Note: the PDK is modified. The flow below ran on ASAP7 with modified .lib files, in which the cells' delays, pin capacitances and power were randomly rescaled. The results are therefore not those of the original ASAP7. The other PDK files (.lef, .gds, wire RC) are unchanged.

File: src/rtl/fft_reorder_pkg.sv
// Shared types and helpers for the FFT output reorder buffer.
package fft_reorder_pkg;

    typedef enum logic {
        EMPTY = 1'b0,
        FULL  = 1'b1
    } bank_state_t;

    // Reverse the low 'width' bits of idx; unrolls to pure wiring.
    function automatic logic [31:0] bitrev(input logic [31:0] idx, input int width);
        logic [31:0] r;
        r = '0;
        for (int i = 0; i < 32; i++) begin
            if (i < width) r[i] = idx[width-1-i];
        end
        return r;
    endfunction

endpackage

File: src/rtl/reorder_bank.sv
// One frame of sample storage: single write port, combinational read port, contents not reset.
module reorder_bank #(
    parameter int SAMPLES = 8,
    parameter int WIDTH   = 3,
    localparam int IDX_W  = $clog2(SAMPLES)
) (
    input  logic             clk,
    input  logic             we,
    input  logic [IDX_W-1:0] waddr,
    input  logic [WIDTH-1:0] wdata,
    input  logic [IDX_W-1:0] raddr,
    output logic [WIDTH-1:0] rdata
);

    logic [WIDTH-1:0] mem [SAMPLES];

    always_ff @(posedge clk) begin
        if (we) mem[waddr] <= wdata;
    end

    assign rdata = mem[raddr];

endmodule

File: src/rtl/fft_output_reorder.sv
// Reorders one bit-reversed FFT frame into natural order over valid/ready streams.
// Define FFT_REORDER_PINGPONG_EN for two banks (fill while draining); default is one bank.
module fft_output_reorder
    import fft_reorder_pkg::*;
#(
    parameter int SAMPLES = 8,
    parameter int WIDTH   = 3,
    localparam int IDX_W  = $clog2(SAMPLES)
) (
    input  logic             clk,
    input  logic             reset,
    input  logic             in_valid,
    output logic             in_ready,
    input  logic [WIDTH-1:0] in_data,
    input  logic             in_last,
    output logic             out_valid,
    input  logic             out_ready,
    output logic [WIDTH-1:0] out_data,
    output logic [IDX_W-1:0] out_index,
    output logic             out_last,
    output logic             frame_err
);

`ifdef FFT_REORDER_PINGPONG_EN
    localparam int NB = 2;
`else
    localparam int NB = 1;
`endif
    localparam logic [IDX_W-1:0] LAST = IDX_W'(SAMPLES - 1);

    // Handshake: a beat moves only on a cycle where valid && ready; valid never waits on ready.
    logic             wr_fire, rd_fire;
    logic [IDX_W-1:0] wcnt, rcnt, waddr;
    logic             wbank, rbank;
    logic [WIDTH-1:0] rdata [NB];
    bank_state_t      state [NB];
    bank_state_t      state_next [NB];

    assign wr_fire = in_valid && in_ready;
    assign rd_fire = out_valid && out_ready;
    assign waddr   = IDX_W'(bitrev(32'(wcnt), IDX_W));

    for (genvar g = 0; g < NB; g++) begin : g_bank
        reorder_bank #(.SAMPLES(SAMPLES), .WIDTH(WIDTH)) u_bank (
            .clk   (clk),
            .we    (wr_fire && (wbank == 1'(g))),
            .waddr (waddr),
            .wdata (in_data),
            .raddr (rcnt),
            .rdata (rdata[g])
        );
    end

    // Bank state register
    always_ff @(posedge clk) begin
        if (reset) begin
            for (int b = 0; b < NB; b++) state[b] <= EMPTY;
        end else begin
            state <= state_next;
        end
    end

    // Write can only hit an EMPTY bank and read only a FULL one, so the two never collide.
    always_comb begin
        state_next = state;
        if (wr_fire && wcnt == LAST) state_next[wbank] = FULL;
        if (rd_fire && rcnt == LAST) state_next[rbank] = EMPTY;
    end

    always_comb begin
        in_ready  = (state[wbank] == EMPTY);
        out_valid = (state[rbank] == FULL);
        out_data  = out_valid ? rdata[rbank] : '0;
        out_index = rcnt;
        out_last  = out_valid && (rcnt == LAST);
    end

    always_ff @(posedge clk) begin
        if (reset) begin
            wcnt      <= '0;
            rcnt      <= '0;
            wbank     <= 1'b0;
            rbank     <= 1'b0;
            frame_err <= 1'b0;
        end else begin
            frame_err <= wr_fire && (in_last != (wcnt == LAST));
            if (wr_fire) begin
                wcnt <= (wcnt == LAST) ? '0 : wcnt + 1'b1;
`ifdef FFT_REORDER_PINGPONG_EN
                if (wcnt == LAST) wbank <= ~wbank;
`endif
            end
            if (rd_fire) begin
                rcnt <= (rcnt == LAST) ? '0 : rcnt + 1'b1;
`ifdef FFT_REORDER_PINGPONG_EN
                if (rcnt == LAST) rbank <= ~rbank;
`endif
            end
        end
    end

endmodule

File: config.mk
export PLATFORM = asap7
export DESIGN_NAME = fft_output_reorder
export DESIGN_NICKNAME = d
export VERILOG_FILES = /design/src/rtl/fft_reorder_pkg.sv /design/src/rtl/reorder_bank.sv /design/src/rtl/fft_output_reorder.sv
export SDC_FILE = /design/constraint.sdc
export NUM_CORES = 1
export LEC_CHECK = 0
export BUFFER_PORTS_ARGS = -buffer_cell BUFx4_ASAP7_75t_R
export CAP_MARGIN = 30
export CORE_ASPECT_RATIO = 1.4
export CORE_MARGIN = 3
export CORE_UTILIZATION = 30
export CORNER = TC
export DETAILED_ROUTE_END_ITERATION = 12
export MAX_ROUTING_LAYER = M5
export PLACE_DENSITY = 0.6
export REMOVE_ABC_BUFFERS = 1
export SETUP_SLACK_MARGIN = 10.0
export SKIP_CTS_REPAIR_TIMING = 1
export SYNTH_ARGS = -nofsm -noshare
export SYNTH_HDL_FRONTEND = slang
export SYNTH_HIERARCHICAL = 1
export SYNTH_MINIMUM_KEEP_SIZE = 0
export SYNTH_SLANG_ARGS = --single-unit
export TC_NLDM_LIB_FILES = /design/modified/asap7sc7p5t_AO_RVT_TT_nldm_211120.lib /design/modified/asap7sc7p5t_INVBUF_RVT_TT_nldm_220122.lib /design/modified/asap7sc7p5t_OA_RVT_TT_nldm_211120.lib /design/modified/asap7sc7p5t_SIMPLE_RVT_TT_nldm_211120.lib /design/modified/asap7sc7p5t_SEQ_RVT_TT_nldm_220123.lib
export TNS_END_PERCENT = 50
File: constraint.sdc
# times in ps, capacitances in fF
create_clock -name clk -period 480 [get_ports clk]
set_input_delay 24 -clock clk [delete_from_list [all_inputs] [get_ports clk]]
set_output_delay 24 -clock clk [all_outputs]
set_load 2 [all_outputs]
File: asap7_excerpts/config.mk
# Some lines of asap7/config.mk
# The design's config.mk overrides what is set with ?=.
export DONT_USE_CELLS          = *x1p*_ASAP7* *xp*_ASAP7*
export DONT_USE_CELLS          += SDF* ICG*
export MIN_ROUTING_LAYER       ?= M2
export MIN_CLK_ROUTING_LAYER   ?= M4
export MAX_ROUTING_LAYER       ?= M7
File: asap7_excerpts/tech.lef
# Some lines of asap7/lef/asap7_tech_1x_201209.lef
LAYER M2
  TYPE ROUTING ;
  DIRECTION HORIZONTAL ;
  WIDTH 0.018 ;
  PITCH 0.045 0.036 ;
END M2
LAYER M3
  TYPE ROUTING ;
  DIRECTION VERTICAL ;
  PITCH 0.036 ;
  WIDTH 0.018 ;
END M3
LAYER M4
  TYPE ROUTING ;
  DIRECTION HORIZONTAL ;
  PITCH 0.048 ;
  WIDTH 0.024 ;
END M4
LAYER M5
  TYPE ROUTING ;
  DIRECTION VERTICAL ;
  PITCH 0.048 ;
  WIDTH 0.024 ;
END M5
LAYER M6
  TYPE ROUTING ;
  DIRECTION HORIZONTAL ;
  PITCH 0.064 ;
  WIDTH 0.032 ;
END M6
LAYER M7
  TYPE ROUTING ;
  DIRECTION VERTICAL ;
  PITCH 0.064 ;
  WIDTH 0.032 ;
  TYPE ROUTING ;
  DIRECTION VERTICAL ;
END M7
# Some lines of asap7/lef/asap7sc7p5t_28_R_1x_220121a.lef
SITE asap7sc7p5t
  CLASS CORE ;
  SIZE 0.054 BY 0.270 ;
END asap7sc7p5t
File: asap7_excerpts/setRC.tcl
# Some lines of asap7/setRC.tcl
# Resistance in kohm and capacitance in fF, per um of wire. Final timing uses extracted values instead.
set_layer_rc -layer M2 -resistance 4.62311E-02 -capacitance 1.84542E-01
set_layer_rc -layer M3 -resistance 3.63251E-02 -capacitance 1.53955E-01
set_layer_rc -layer M4 -resistance 2.03083E-02 -capacitance 1.89434E-01
set_layer_rc -layer M5 -resistance 1.93005E-02 -capacitance 1.71593E-01
set_layer_rc -layer M6 -resistance 1.18619E-02 -capacitance 1.76146E-01
set_layer_rc -layer M7 -resistance 1.25311E-02 -capacitance 1.47030E-01
set_wire_rc -signal -resistance 3.23151E-02 -capacitance 1.73323E-01
set_wire_rc -clock -resistance 5.13971E-02 -capacitance 1.44549E-01
File: asap7_excerpts/modified/cells.lib
/* modified .lib (not the original values) */
/* An excerpt, not the whole library; the values are the modified ones that the flow read. It holds,
   for a selection of cell families, the type with the most total area after synthesis (run 1). It
   also covers part of the worst setup path after synthesis (run 1). Some of that path's arcs have
   their delay table, with only the index points near the path's slews and loads. Where several
   tables fit an arc's edges, the slowest sets its delay; tables that set no delay on this path are
   left out. The other tables are samples, cut to their first index points. All files have the units
   and conditions of the first. Everything else is left out. */
/* /design/modified/asap7sc7p5t_AO_RVT_TT_nldm_211120.lib (modified) */
library (asap7sc7p5t_AO_RVT_TT_nldm_211120) {
  delay_model : table_lookup;
  capacitive_load_unit (1,ff);
  leakage_power_unit : "1pW";
  time_unit : "1ps";
  voltage_unit : "1V";
  nom_voltage : 0.7;
  lu_table_template (delay_template_7x7_x1) {
    variable_1 : input_net_transition;
    variable_2 : total_output_net_capacitance;
  }
  cell (AO21x1_ASAP7_75t_R) {
    area : 0.08748;
    leakage_power () {
      value : 57.0265;
    }
    pin (Y) {
      direction : output;
      function : "(A1 * A2) + (B)";
      max_capacitance : 46.08;
      timing () {
        related_pin : "A1";
        timing_sense : positive_unate;
        timing_type : combinational;
        cell_rise (delay_template_7x7_x1) {
          index_1 ("5, 10");
          index_2 ("0.72, 1.44");
          values ( \
            "19.5211, 23.3525", \
            "20.8182, 24.6478" \
          );
        }
      }
    }
    pin (A1) {
      direction : input;
      capacitance : 0.578266;
    }
    pin (A2) {
      direction : input;
      capacitance : 0.592821;
    }
    pin (B) {
      direction : input;
      capacitance : 0.593566;
    }
  }
}
/* /design/modified/asap7sc7p5t_INVBUF_RVT_TT_nldm_220122.lib (modified) */
library (asap7sc7p5t_INVBUF_RVT_TT_nldm_211120) {
  lu_table_template (delay_template_7x7_x1) {
    variable_1 : input_net_transition;
    variable_2 : total_output_net_capacitance;
  }
  cell (BUFx2_ASAP7_75t_R) {
    area : 0.0729;
    leakage_power () {
      value : 96.8625;
    }
    pin (Y) {
      direction : output;
      function : "A";
      max_capacitance : 92.16;
      timing () {
        related_pin : "A";
        timing_sense : positive_unate;
        timing_type : combinational;
        cell_rise (delay_template_7x7_x1) {
          index_1 ("5, 10");
          index_2 ("1.44, 2.88");
          values ( \
            "21.938, 26.2332", \
            "24.2409, 28.4458" \
          );
        }
      }
    }
    pin (A) {
      direction : input;
      capacitance : 0.45948;
    }
  }
  cell (INVx1_ASAP7_75t_R) {
    area : 0.04374;
    leakage_power () {
      value : 20.9751;
    }
    pin (Y) {
      direction : output;
      function : "!A";
      max_capacitance : 46.08;
      timing () {
        related_pin : "A";
        timing_sense : negative_unate;
        timing_type : combinational;
        cell_fall (delay_template_7x7_x1) {
          index_1 ("40, 80, 160");
          index_2 ("2.88, 5.76");
          values ( \
            "24.0915, 34.348", \
            "32.5327, 46.1996", \
            "43.4782, 62.4537" \
          );
        }
      }
    }
    pin (A) {
      direction : input;
      capacitance : 0.638526;
    }
  }
}
/* /design/modified/asap7sc7p5t_OA_RVT_TT_nldm_211120.lib (modified) */
library (asap7sc7p5t_OA_RVT_TT_nldm_211120) {
  lu_table_template (delay_template_7x7_x1) {
    variable_1 : input_net_transition;
    variable_2 : total_output_net_capacitance;
  }
  power_lut_template (power_template_7x7_x1) {
    variable_1 : input_transition_time;
    variable_2 : total_output_net_capacitance;
  }
  cell (OA211x2_ASAP7_75t_R) {
    area : 0.11664;
    leakage_power () {
      value : 76.0541;
    }
    pin (Y) {
      direction : output;
      function : "(A1 * B * C) + (A2 * B * C)";
      max_capacitance : 92.16;
      timing () {
        related_pin : "C";
        timing_sense : positive_unate;
        timing_type : combinational;
        when : "(A1 * A2 * B)";
        cell_fall (delay_template_7x7_x1) {
          index_1 ("10, 20");
          index_2 ("1.44, 2.88, 5.76");
          values ( \
            "68.7933, 76.053, 87.5164", \
            "74.9451, 82.197, 93.6072" \
          );
        }
      }
      internal_power () {
        related_pin : "C";
        when : "(!A1 * A2 * B)";
        rise_power (power_template_7x7_x1) {
          index_1 ("5, 10");
          index_2 ("1.44, 2.88");
          values ( \
            "0.191574, 0.197866", \
            "0.189567, 0.196001" \
          );
        }
      }
    }
    pin (A1) {
      direction : input;
      capacitance : 0.590591;
    }
    pin (A2) {
      direction : input;
      capacitance : 0.625459;
    }
    pin (B) {
      direction : input;
      capacitance : 0.476513;
    }
    pin (C) {
      direction : input;
      capacitance : 0.489389;
    }
  }
}
/* /design/modified/asap7sc7p5t_SIMPLE_RVT_TT_nldm_211120.lib (modified) */
library (asap7sc7p5t_SIMPLE_RVT_TT_nldm_211120) {
  lu_table_template (delay_template_7x7_x1) {
    variable_1 : input_net_transition;
    variable_2 : total_output_net_capacitance;
  }
  power_lut_template (power_template_7x7_x1) {
    variable_1 : input_transition_time;
    variable_2 : total_output_net_capacitance;
  }
  cell (AND2x2_ASAP7_75t_R) {
    area : 0.08748;
    leakage_power () {
      value : 64.408;
    }
    pin (Y) {
      direction : output;
      function : "(A * B)";
      max_capacitance : 92.16;
      timing () {
        related_pin : "B";
        timing_sense : positive_unate;
        timing_type : combinational;
        cell_fall (delay_template_7x7_x1) {
          index_1 ("5, 10, 20, 40, 80");
          index_2 ("1.44, 2.88, 5.76");
          values ( \
            "33.4534, 38.8997, 48.224", \
            "36.4283, 41.9047, 51.2239", \
            "42.8956, 48.3365, 57.6814", \
            "54.2654, 59.8951, 69.2111", \
            "70.2796, 76.2772, 86.1311" \
          );
        }
      }
    }
    pin (A) {
      direction : input;
      capacitance : 0.512326;
    }
    pin (B) {
      direction : input;
      capacitance : 0.557901;
    }
  }
  cell (NAND2x1_ASAP7_75t_R) {
    area : 0.08748;
    leakage_power () {
      value : 48.3548;
    }
    pin (Y) {
      direction : output;
      function : "(!A) + (!B)";
      max_capacitance : 46.08;
      timing () {
        related_pin : "A";
        timing_sense : negative_unate;
        timing_type : combinational;
        cell_rise (delay_template_7x7_x1) {
          index_1 ("5, 10");
          index_2 ("0.72, 1.44");
          values ( \
            "10.3771, 13.3413", \
            "12.0925, 15.154" \
          );
        }
      }
      internal_power () {
        related_pin : "B";
        rise_power (power_template_7x7_x1) {
          index_1 ("5, 10");
          index_2 ("0.72, 1.44, 2.88");
          values ( \
            "0.180322, 0.187495, 0.193305", \
            "0.173228, 0.178848, 0.185349" \
          );
        }
      }
    }
    pin (A) {
      direction : input;
      capacitance : 1.01989;
    }
    pin (B) {
      direction : input;
      capacitance : 1.02004;
    }
  }
  cell (NOR2x1_ASAP7_75t_R) {
    area : 0.08748;
    leakage_power () {
      value : 36.9283;
    }
    pin (Y) {
      direction : output;
      function : "(!A * !B)";
      max_capacitance : 46.08;
      timing () {
        related_pin : "A";
        timing_sense : negative_unate;
        timing_type : combinational;
        cell_rise (delay_template_7x7_x1) {
          index_1 ("5, 10");
          index_2 ("0.72, 1.44, 2.88");
          values ( \
            "11.1104, 14.469, 21.0856", \
            "12.9104, 16.2955, 22.9465" \
          );
        }
      }
    }
    pin (A) {
      direction : input;
      capacitance : 1.24169;
    }
    pin (B) {
      direction : input;
      capacitance : 1.2613;
    }
  }
  cell (OR4x1_ASAP7_75t_R) {
    area : 0.10206;
    leakage_power () {
      value : 45.3017;
    }
    pin (Y) {
      direction : output;
      function : "(A) + (B) + (C) + (D)";
      max_capacitance : 46.08;
      timing () {
        related_pin : "B";
        timing_sense : positive_unate;
        timing_type : combinational;
        cell_fall (delay_template_7x7_x1) {
          index_1 ("20, 40, 80");
          index_2 ("0.72, 1.44");
          values ( \
            "47.2957, 52.4213", \
            "53.1429, 58.2512", \
            "62.2313, 67.6137" \
          );
        }
      }
    }
    pin (A) {
      direction : input;
      capacitance : 0.643869;
    }
    pin (B) {
      direction : input;
      capacitance : 0.596003;
    }
    pin (C) {
      direction : input;
      capacitance : 0.591599;
    }
    pin (D) {
      direction : input;
      capacitance : 0.612611;
    }
  }
  cell (XNOR2x1_ASAP7_75t_R) {
    area : 0.17496;
    leakage_power () {
      value : 139.409;
    }
    pin (Y) {
      direction : output;
      function : "(A * B) + (!A * !B)";
      max_capacitance : 46.08;
      timing () {
        related_pin : "A";
        timing_sense : positive_unate;
        timing_type : combinational;
        when : "B";
        cell_rise (delay_template_7x7_x1) {
          index_1 ("5, 10, 20");
          index_2 ("0.72, 1.44, 2.88");
          values ( \
            "30.3059, 33.7223, 39.1738", \
            "32.5629, 35.8291, 41.4058", \
            "37.4847, 40.7345, 46.3766" \
          );
        }
      }
    }
    pin (A) {
      direction : input;
      capacitance : 1.82347;
    }
    pin (B) {
      direction : input;
      capacitance : 1.81962;
    }
  }
}
/* /design/modified/asap7sc7p5t_SEQ_RVT_TT_nldm_220123.lib (modified) */
library (asap7sc7p5t_SEQ_RVT_TT_nldm_220123) {
  lu_table_template (delay_template_7x7) {
    variable_1 : input_net_transition;
    variable_2 : total_output_net_capacitance;
  }
  power_lut_template (passive_power_template_7x1) {
    variable_1 : input_transition_time;
  }
  cell (DFFHQNx1_ASAP7_75t_R) {
    area : 0.2916;
    leakage_power () {
      value : 163.113;
    }
    pin (QN) {
      direction : output;
      function : "IQN";
      max_capacitance : 46.08;
      timing () {
        related_pin : "CLK";
        timing_sense : non_unate;
        timing_type : rising_edge;
        cell_rise (delay_template_7x7) {
          index_1 ("5, 10, 20");
          index_2 ("1.44, 2.88, 5.76");
          values ( \
            "95.2356, 109.839, 134.325", \
            "98.421, 113.027, 137.51", \
            "104.419, 119.023, 143.508" \
          );
        }
      }
    }
    pin (CLK) {
      direction : input;
      capacitance : 0.52221;
      internal_power () {
        when : "(!D * !QN)";
        fall_power (passive_power_template_7x1) {
          index_1 ("5, 10, 20");
          values ( \
            "0.608267, 0.604629, 0.598376" \
          );
        }
      }
    }
    pin (D) {
      direction : input;
      capacitance : 0.614704;
    }
    ff (IQN,IQNN) {
      clocked_on : "CLK";
      next_state : "!D";
    }
  }
}
The following results are with the modified .lib, not the original.
Use of the excerpt's cells after synthesis (run 1)
Cells by type: DFFHQNx1 (count 32, area of all instances 9.331 sq um); NAND2x1 (count 25, area of all instances 2.187 sq um); OA211x2 (count 14, area of all instances 1.633 sq um); NOR2x1 (count 16, area of all instances 1.400 sq um); AO21x1 (count 14, area of all instances 1.225 sq um); INVx1 (count 27, area of all instances 1.181 sq um); OR4x1 (count 8, area of all instances 0.816 sq um); BUFx2 (count 8, area of all instances 0.583 sq um); AND2x2 (count 6, area of all instances 0.525 sq um); XNOR2x1 (count 1, area of all instances 0.175 sq um); types not in the excerpt (15) (count 37, area of all instances 3.995 sq um); total (count 188, area of all instances 23.051 sq um).

Cell delays on the worst setup path before layout (run 1)
No wires, ideal clock.

Path kind: flip-flop to output port. Launch clock arrival: 0.0 ps.

Arc by arc: DFFHQNx1 (timing arc CLK -> QN, transitions rise -> rise, input slew 0.0 ps, fanout 5, load 3.54 fF, cell delay 112.3 ps); INVx1 (timing arc A -> Y, transitions rise -> fall, input slew 78.4 ps, fanout 5, load 5.63 fF, cell delay 45.1 ps); AND2x2 (timing arc B -> Y, transitions fall -> fall, input slew 52.5 ps, fanout 3, load 1.42 fF, cell delay 59.2 ps); OA211x2 (timing arc C -> Y, transitions fall -> fall, input slew 20.0 ps, fanout 1, load 0.60 fF, cell delay 70.7 ps); OR4x1 (timing arc B -> Y, transitions fall -> fall, input slew 22.6 ps, fanout 1, load 0.56 fF, cell delay 46.9 ps); AND2x2 (timing arc B -> Y, transitions fall -> fall, input slew 16.3 ps, fanout 1, load 2.00 fF, cell delay 42.6 ps).

Arrival time: 376.7 ps. Required time: 456.0 ps. Setup slack: 79.3 ps.

The following results are with the modified .lib, not the original.
==> qor.csv, run 1 <==
metric,value,unit
synthToLayoutAreaGrowth,24.5,%
grt_usage,0.0316,
multi_input_area,11.4,um2
cts_root_buf,BUFx2,
reg2regPathDepth,5,
grt_pass1_vias,1390,
crit_family,flip-flops,
dpl.cell_count,270,
path_buf_inv,3,
clockBufferDepth,2,
critPathKind,reg -> out,
holdCritStartpoint,in_data[2],
drtIter0Drc,24,
io_pins,18,
cts_buffers,5,
wire_per_inst,1.55,um
drv_cap,0,
fin_crit_sh,1.02,
maxSlewHeadroom,0.627,
synth_xor_area_frac,0.0145,
ir_drop,2.60,mV
min_period,490,ps
slowest_stage,DFFHQNx1,
cts_tree,done,
maxSlewViolCount,0,
placed_cell_area,26.0,um2
gp_congestion,0.567,
layout_setup_ws,-9.93,ps
wl_m4,25,um
cp-end-kind,primary output,
required,456,ps
stdcell_area,28.7,um2
fillCellCount,378,
register_area,9.33,um2
synth_compound_area_frac,0.197,
m3_length,208,um
synthAdderAreaFrac,0,
yosysWarnings,33,
dieArea,220,um2
postRouteWirelength,455,um
dpl.hpwl,335,um
vias_per_cell,5.50,
crit_path_cell_trace,INVx2 > BUFx12f > NAND2x2 > OA211x2 > OR4x1 > AND2x2 > BUFx6f,
std_cell_rows,37,
arrival,466,ps
antennaDiodeCount,0,
synth_seq_cells,32,
hold_depth,3,
synth-simple-area-share,0.275,
nets,226,
syn_area_per_cell,0.123,um2
timing.rr.start,wcnt[0],
synth.yosys.seq_area_share,0.405,
ctsHtreeMaxLevel,2,
wl_m2,206,um
vias,1611,
firstDrtPassIters,4,
hold_viol,0,
synth_comb_area_leader,simple AND/OR/NAND/NOR gates,
finalClockSkew,7.71,ps
status,"complete, but fails checks",
start_util,0.314,
grt_first_pass_wirelength,673,um
critPathLaunchType,register,
fmax,2040,MHz
syn_inst,188,
netlist_area,23.1,um2
clk_latency,69,ps
numPortBuffers,17,
slowest_delay,138,ps
grt_setup_unrepaired,yes,
holdCritPathClass,in -> reg,
synth.distinct_cells,25,
fp.dieW,13.4,um
fin_cells,293,
p_leak,16.6,nW
violations,negative setup slack,
core,73.4,um2
setup_viol_count_final,3,
worstMarginPinSlew,119,ps
critPathLaunch,out_index[0],
ant_nets,0,
top_layer_used,M5,
cts_sinks,32,
grt_max_degree,27,
die_h,16.4,um
clkTransAtPathRegs,47,ps
drive_above_1_share,0.388,
crit_cells,7,
worstPathMaxFanout,7,
grt-ovfl-total,0,
powerDensity,8540,nW/um2
drc,0,
## per-stage QoR
stage / utilization / power, mW / worst slack, ps / hold slack [ps] / setup TNS [ps]
CTS: 0.368 / 0.244 / -32.6 / -23.9 / -89.5
global placement: 0.355 / 0.172 / 57.4 / 70.1 / 0
global route: 0.391 / 0.252 / -24.5 / 0.834 / -69.7
finish: 0.391 / 0.245 / -9.93 / 3.81 / -28.6
floorplan: - / 0.165 / 41.8 / 28.3 / 0
detailed placement: 0.355 / 0.172 / 61.4 / 70.9 / 0
## cell usage after synthesis
cell type   n  area share
OR2x2       1      0.0038
OA21x2     12       0.053
BUFx12f     1       0.011
BUFx3       1      0.0038
AND5x1      1      0.0051
XNOR2x1     1      0.0076
AO21x1     14       0.053
NAND2x1    25       0.095
INVx1      27       0.051
AND3x1      4       0.015
OR4x1       8       0.035
BUFx2       8       0.025
OR3x1       2      0.0076
OAI21x1     3       0.015
AND4x1      4       0.018
AND2x2      6       0.023
NOR2x1     16       0.061
OR4x2       1      0.0051
NAND2x2     1      0.0063
BUFx6f      2       0.013
DFFHQNx1   32        0.40
OA211x2    14       0.071
INVx2       2      0.0051
XNOR2x2     1      0.0070
AO21x2      1      0.0044
## path summary, 6_finish.rpt
check,end,slack (ps)
setup reg to reg,g_bank[0].u_bank/mem[6][2],96
setup / recovery,out_data[1],-10
hold / removal,g_bank[0].u_bank/mem[3][2],4
hold reg to reg,g_bank[0].u_bank/mem[4][2],116
## flip-flops by register name, summed over array words and instances, names as in the netlist
| signal | flops |
|---|---|
| state | 1 |
| frame_err | 1 |
| wcnt | 3 |
| out_index | 3 |
| g_bank.u_bank/mem | 24 |
## cell families (layout without fill, tap and decap cells)
kind of cell / Yosys count / count (layout)
buffers and inverters: 41 / 72
AO/OA/AOI/OAI: 44 / 44
XOR/XNOR: 2 / 2
flip-flops: 32 / 32
AND/OR/NAND/NOR: 69 / 69
## where the power goes
group	internal (mW)	switching, mW	leakage [nW]
Combinational	0.0303	0.0176	10.7
Sequential	0.109	0.0125	5.05
Clock	0.0438	0.0316	0.824
## layout make-up
type | count | share of cell area
inverter | 29 | 0.0462
clock buffer | 6 | 0.0279
timing repair buffer | 35 | 0.124
sequential | 32 | 0.325
multi-input combinational | 115 | 0.396
clock inverter | 2 | 0.00559
tap | 74 | 0.0752
## per-layer routing
metal  vias up  global-route usage
M4           9             0.00883
M2         863              0.0529
M7           -                   -
M1         674                   -
M3          65              0.0445
M6           0                   -
M5           0              0.0125
## placed cells by master, fill, tap and decap left out, types with 3 or more instances in the layout
cell type / n
OA211x2: 14
OR4x1: 8
BUFx4: 14
BUFx3: 5
AND4x1: 4
NOR2x1: 16
NAND2x1: 24
OAI21x1: 3
AND3x1: 4
INVx1: 25
AND2x2: 4
INVx2: 4
AO21x1: 14
BUFx6f: 4
BUFx2: 15
OA21x2: 12
DFFHQNx1: 32
## tightest hold or removal path: cells and delay by family
kind            cells  cell delay [ps]
compound gates      1               28
buf+inv             2               57
Note: power is estimated with default switching activity, not from simulation.
==> run 2, diff against run 1 <==
ABC_AREA = 1   (was default)
The following results are with the modified .lib, not the original.
==> run 2 against run 1 <==
Effect of this change: the flow now finishes without violations; largest power group unchanged; clock skew shrank 4.0 ps; global-route usage increased by 0.14 points; synthesized cell count is 26% higher.
==> qor.csv, run 2 <==
metric,value,unit
fp.dieW,14.2,um
p_leak,16.5,nW
wl_m4,24,um
slowest_stage,DFFHQNx1,
crit_family,buffers and inverters,
grt_pass1_vias,1683,
yosysWarnings,33,
fin_cells,349,
finalClockSkew,3.74,ps
required,456,ps
layout_commonest_cell,NAND2x1,
std_cell_rows,41,
holdPathEnd,g_bank[0].u_bank/mem[7][2],
place_ws,74.9,ps
dpl.cell_count,331,
cts_tree,done,
synth_common_cells,"73 x NAND2x1, 32 x DFFHQNx1, 23 x INVx1",
worstMarginPinSlew,92.8,ps
worstPathMaxFanout,10,
setup_viol_count_final,0,
synth_top_cell_area_share,0.327,
synthTopCellsByArea,"DFFHQNx1 33%, NAND2x1 22%, AOI21x1 7.8%",
top_layer_used,M5,
gp_congestion,0.555,
slowest_delay,110,ps
reg2regPathDepth,6,
synth_seq_cells,32,
clk_latency,71,ps
stdcell_area,33.2,um2
layout_setup_ws,29.8,ps
antennaDiodeCount,0,
powerDensity,7380,nW/um2
core,90.9,um2
yosysMostFrequentCell,NAND2x1,
hold_viol,0,
regMostFlops,g_bank.u_bank/mem,
min_period,450,ps
fmax,2220,MHz
maxSlewViolCount,0,
synth_compound_area_frac,0.124,
tns,0,ps
arrival,426,ps
grt_max_degree,14,
path_buf_inv,3,
syn_inst,237,
mostFrequentLayoutCells,"73 x NAND2x1, 32 x DFFHQNx1, 22 x BUFx4",
holdCritPathClass,in -> reg,
critPathLaunch,out_index[0],
synth_ff_type,DFFHQNx1,
cts_root_buf,BUFx4,
holdCritStartpoint,in_data[2],
ant_nets,0,
cp-end-kind,primary output,
netlist_area,28.5,um2
ir_drop,2.22,mV
wire_per_inst,1.39,um
largest_register_ffs,24,
fin_crit_sh,0.938,
clockBufferDepth,2,
synth_xor_area_frac,0,
post-route-util,0.366,
dpl.hpwl,407,um
grt_first_pass_wirelength,799,um
synthToLayoutAreaGrowth,16.6,%
critPathKind,reg -> out,
maxSlewHeadroom,0.710,
async_reset_ff_frac,0,
placed_cell_area,31.6,um2
crit_path_cell_trace,INVx2 > BUFx3 > NAND2x1 > NAND3x1 > NAND2x1 > NAND2x1 > NAND2x2 > AND2x2 > BUFx4,
ctsHtreeMaxLevel,2,
die_h,17.5,um
whs,2.05,ps
grt_setup_unrepaired,no,
synth_comb_area_leader,simple AND/OR/NAND/NOR gates,
cts_sinks,32,
start_util,0.314,
synth.yosys.seq_area_share,0.327,
grt-ovfl-total,0,
hold_depth,4,
drc,0,
postRouteWirelength,485,um
timing.rr.start,wcnt[0],
drv_cap,0,
p_total,0.245,mW
syn_area_per_cell,0.120,um2
synthAdderAreaFrac,0,
wl_m2,202,um
critPathLaunchType,register,
vias,1764,
clkTransAtPathRegs,27,ps
synth-simple-area-share,0.439,
vias_per_cell,5.05,
synth_top_area_cell,DFFHQNx1,
status,"complete, no violations",
dieArea,250,um2
fillCellCount,464,
crit_top_cell,NAND2x1,
drtIter0Drc,19,
firstDrtPassIters,2,
synth.distinct_cells,19,
io_pins,18,
m3_length,238,um
grt_usage,0.0330,
drive_above_1_share,0.251,
rr_endpoint,g_bank[0].u_bank/mem[3][2],
r2r_slack,135,ps
cts_buffers,5,
numPortBuffers,17,
nets,274,
run 2: cell count changes after synthesis, moves of 4 or more:
cell     previous run  this run
OA21x2             12         0
INVx1              27        23
OA211x2            14         0
INVx3               0         5
BUFx2               8         1
OR4x1               8         0
AND4x1              4         0
NAND2x1            25        73
NAND3x1             0         7
NAND2x2             1        10
OR3x1               2        19
AOI21x1             0        19
AND3x1              4         0
run 2: routing by layer:
metal / track usage / vias up
M6: - / 0
M2: 0.0526 / 924
M7: - / -
M4: 0.00708 / 14
M5: 0.0136 / 0
M1: - / 787
M3: 0.0500 / 39
run 2: worst max path at each step:
stage / endpoint / slack [ps] / cells after the start
after floorplan: g_bank[0].u_bank/mem[2][2] / 85 / 6
after global placement: out_data[1] / 78 / 9
after detailed placement: out_data[2] / 75 / 9
after CTS: out_data[2] / -14 / 9
after global routing: out_data[0] / 12 / 9
final: out_data[0] / 30 / 9
run 2: final cells by class:
cell class,instances,area (um2),area share
multi-input combinational,163,16.0,0.483
sequential,32,9.33,0.281
timing repair buffer,30,2.74,0.0825
tap,82,2.39,0.0720
inverter,34,1.84,0.0553
clock buffer,8,0.889,0.0268
run 2: worst register-to-register path, stage delays in order (launching register included):
cell and delay (ps):
DFFHQNx1 133, INVx1 67, INVx3 21, NAND2x1 39
INVx3 21, AO21x1 31, NAND2x1 14
run 2: cells by family after synthesis:
family / Yosys count
AOI/OAI and AO/OA: 34
buffers and inverters: 42
DFF: 32
and+or+nand+nor: 129
run 2: power breakdown:
| part | switching, mW | internal, mW |
|---|---|---|
| clock network | 0.0278 | 0.0433 |
| logic | 0.0286 | 0.0292 |
| registers | 0.0105 | 0.106 |
| total | 0.0669 | 0.178 |
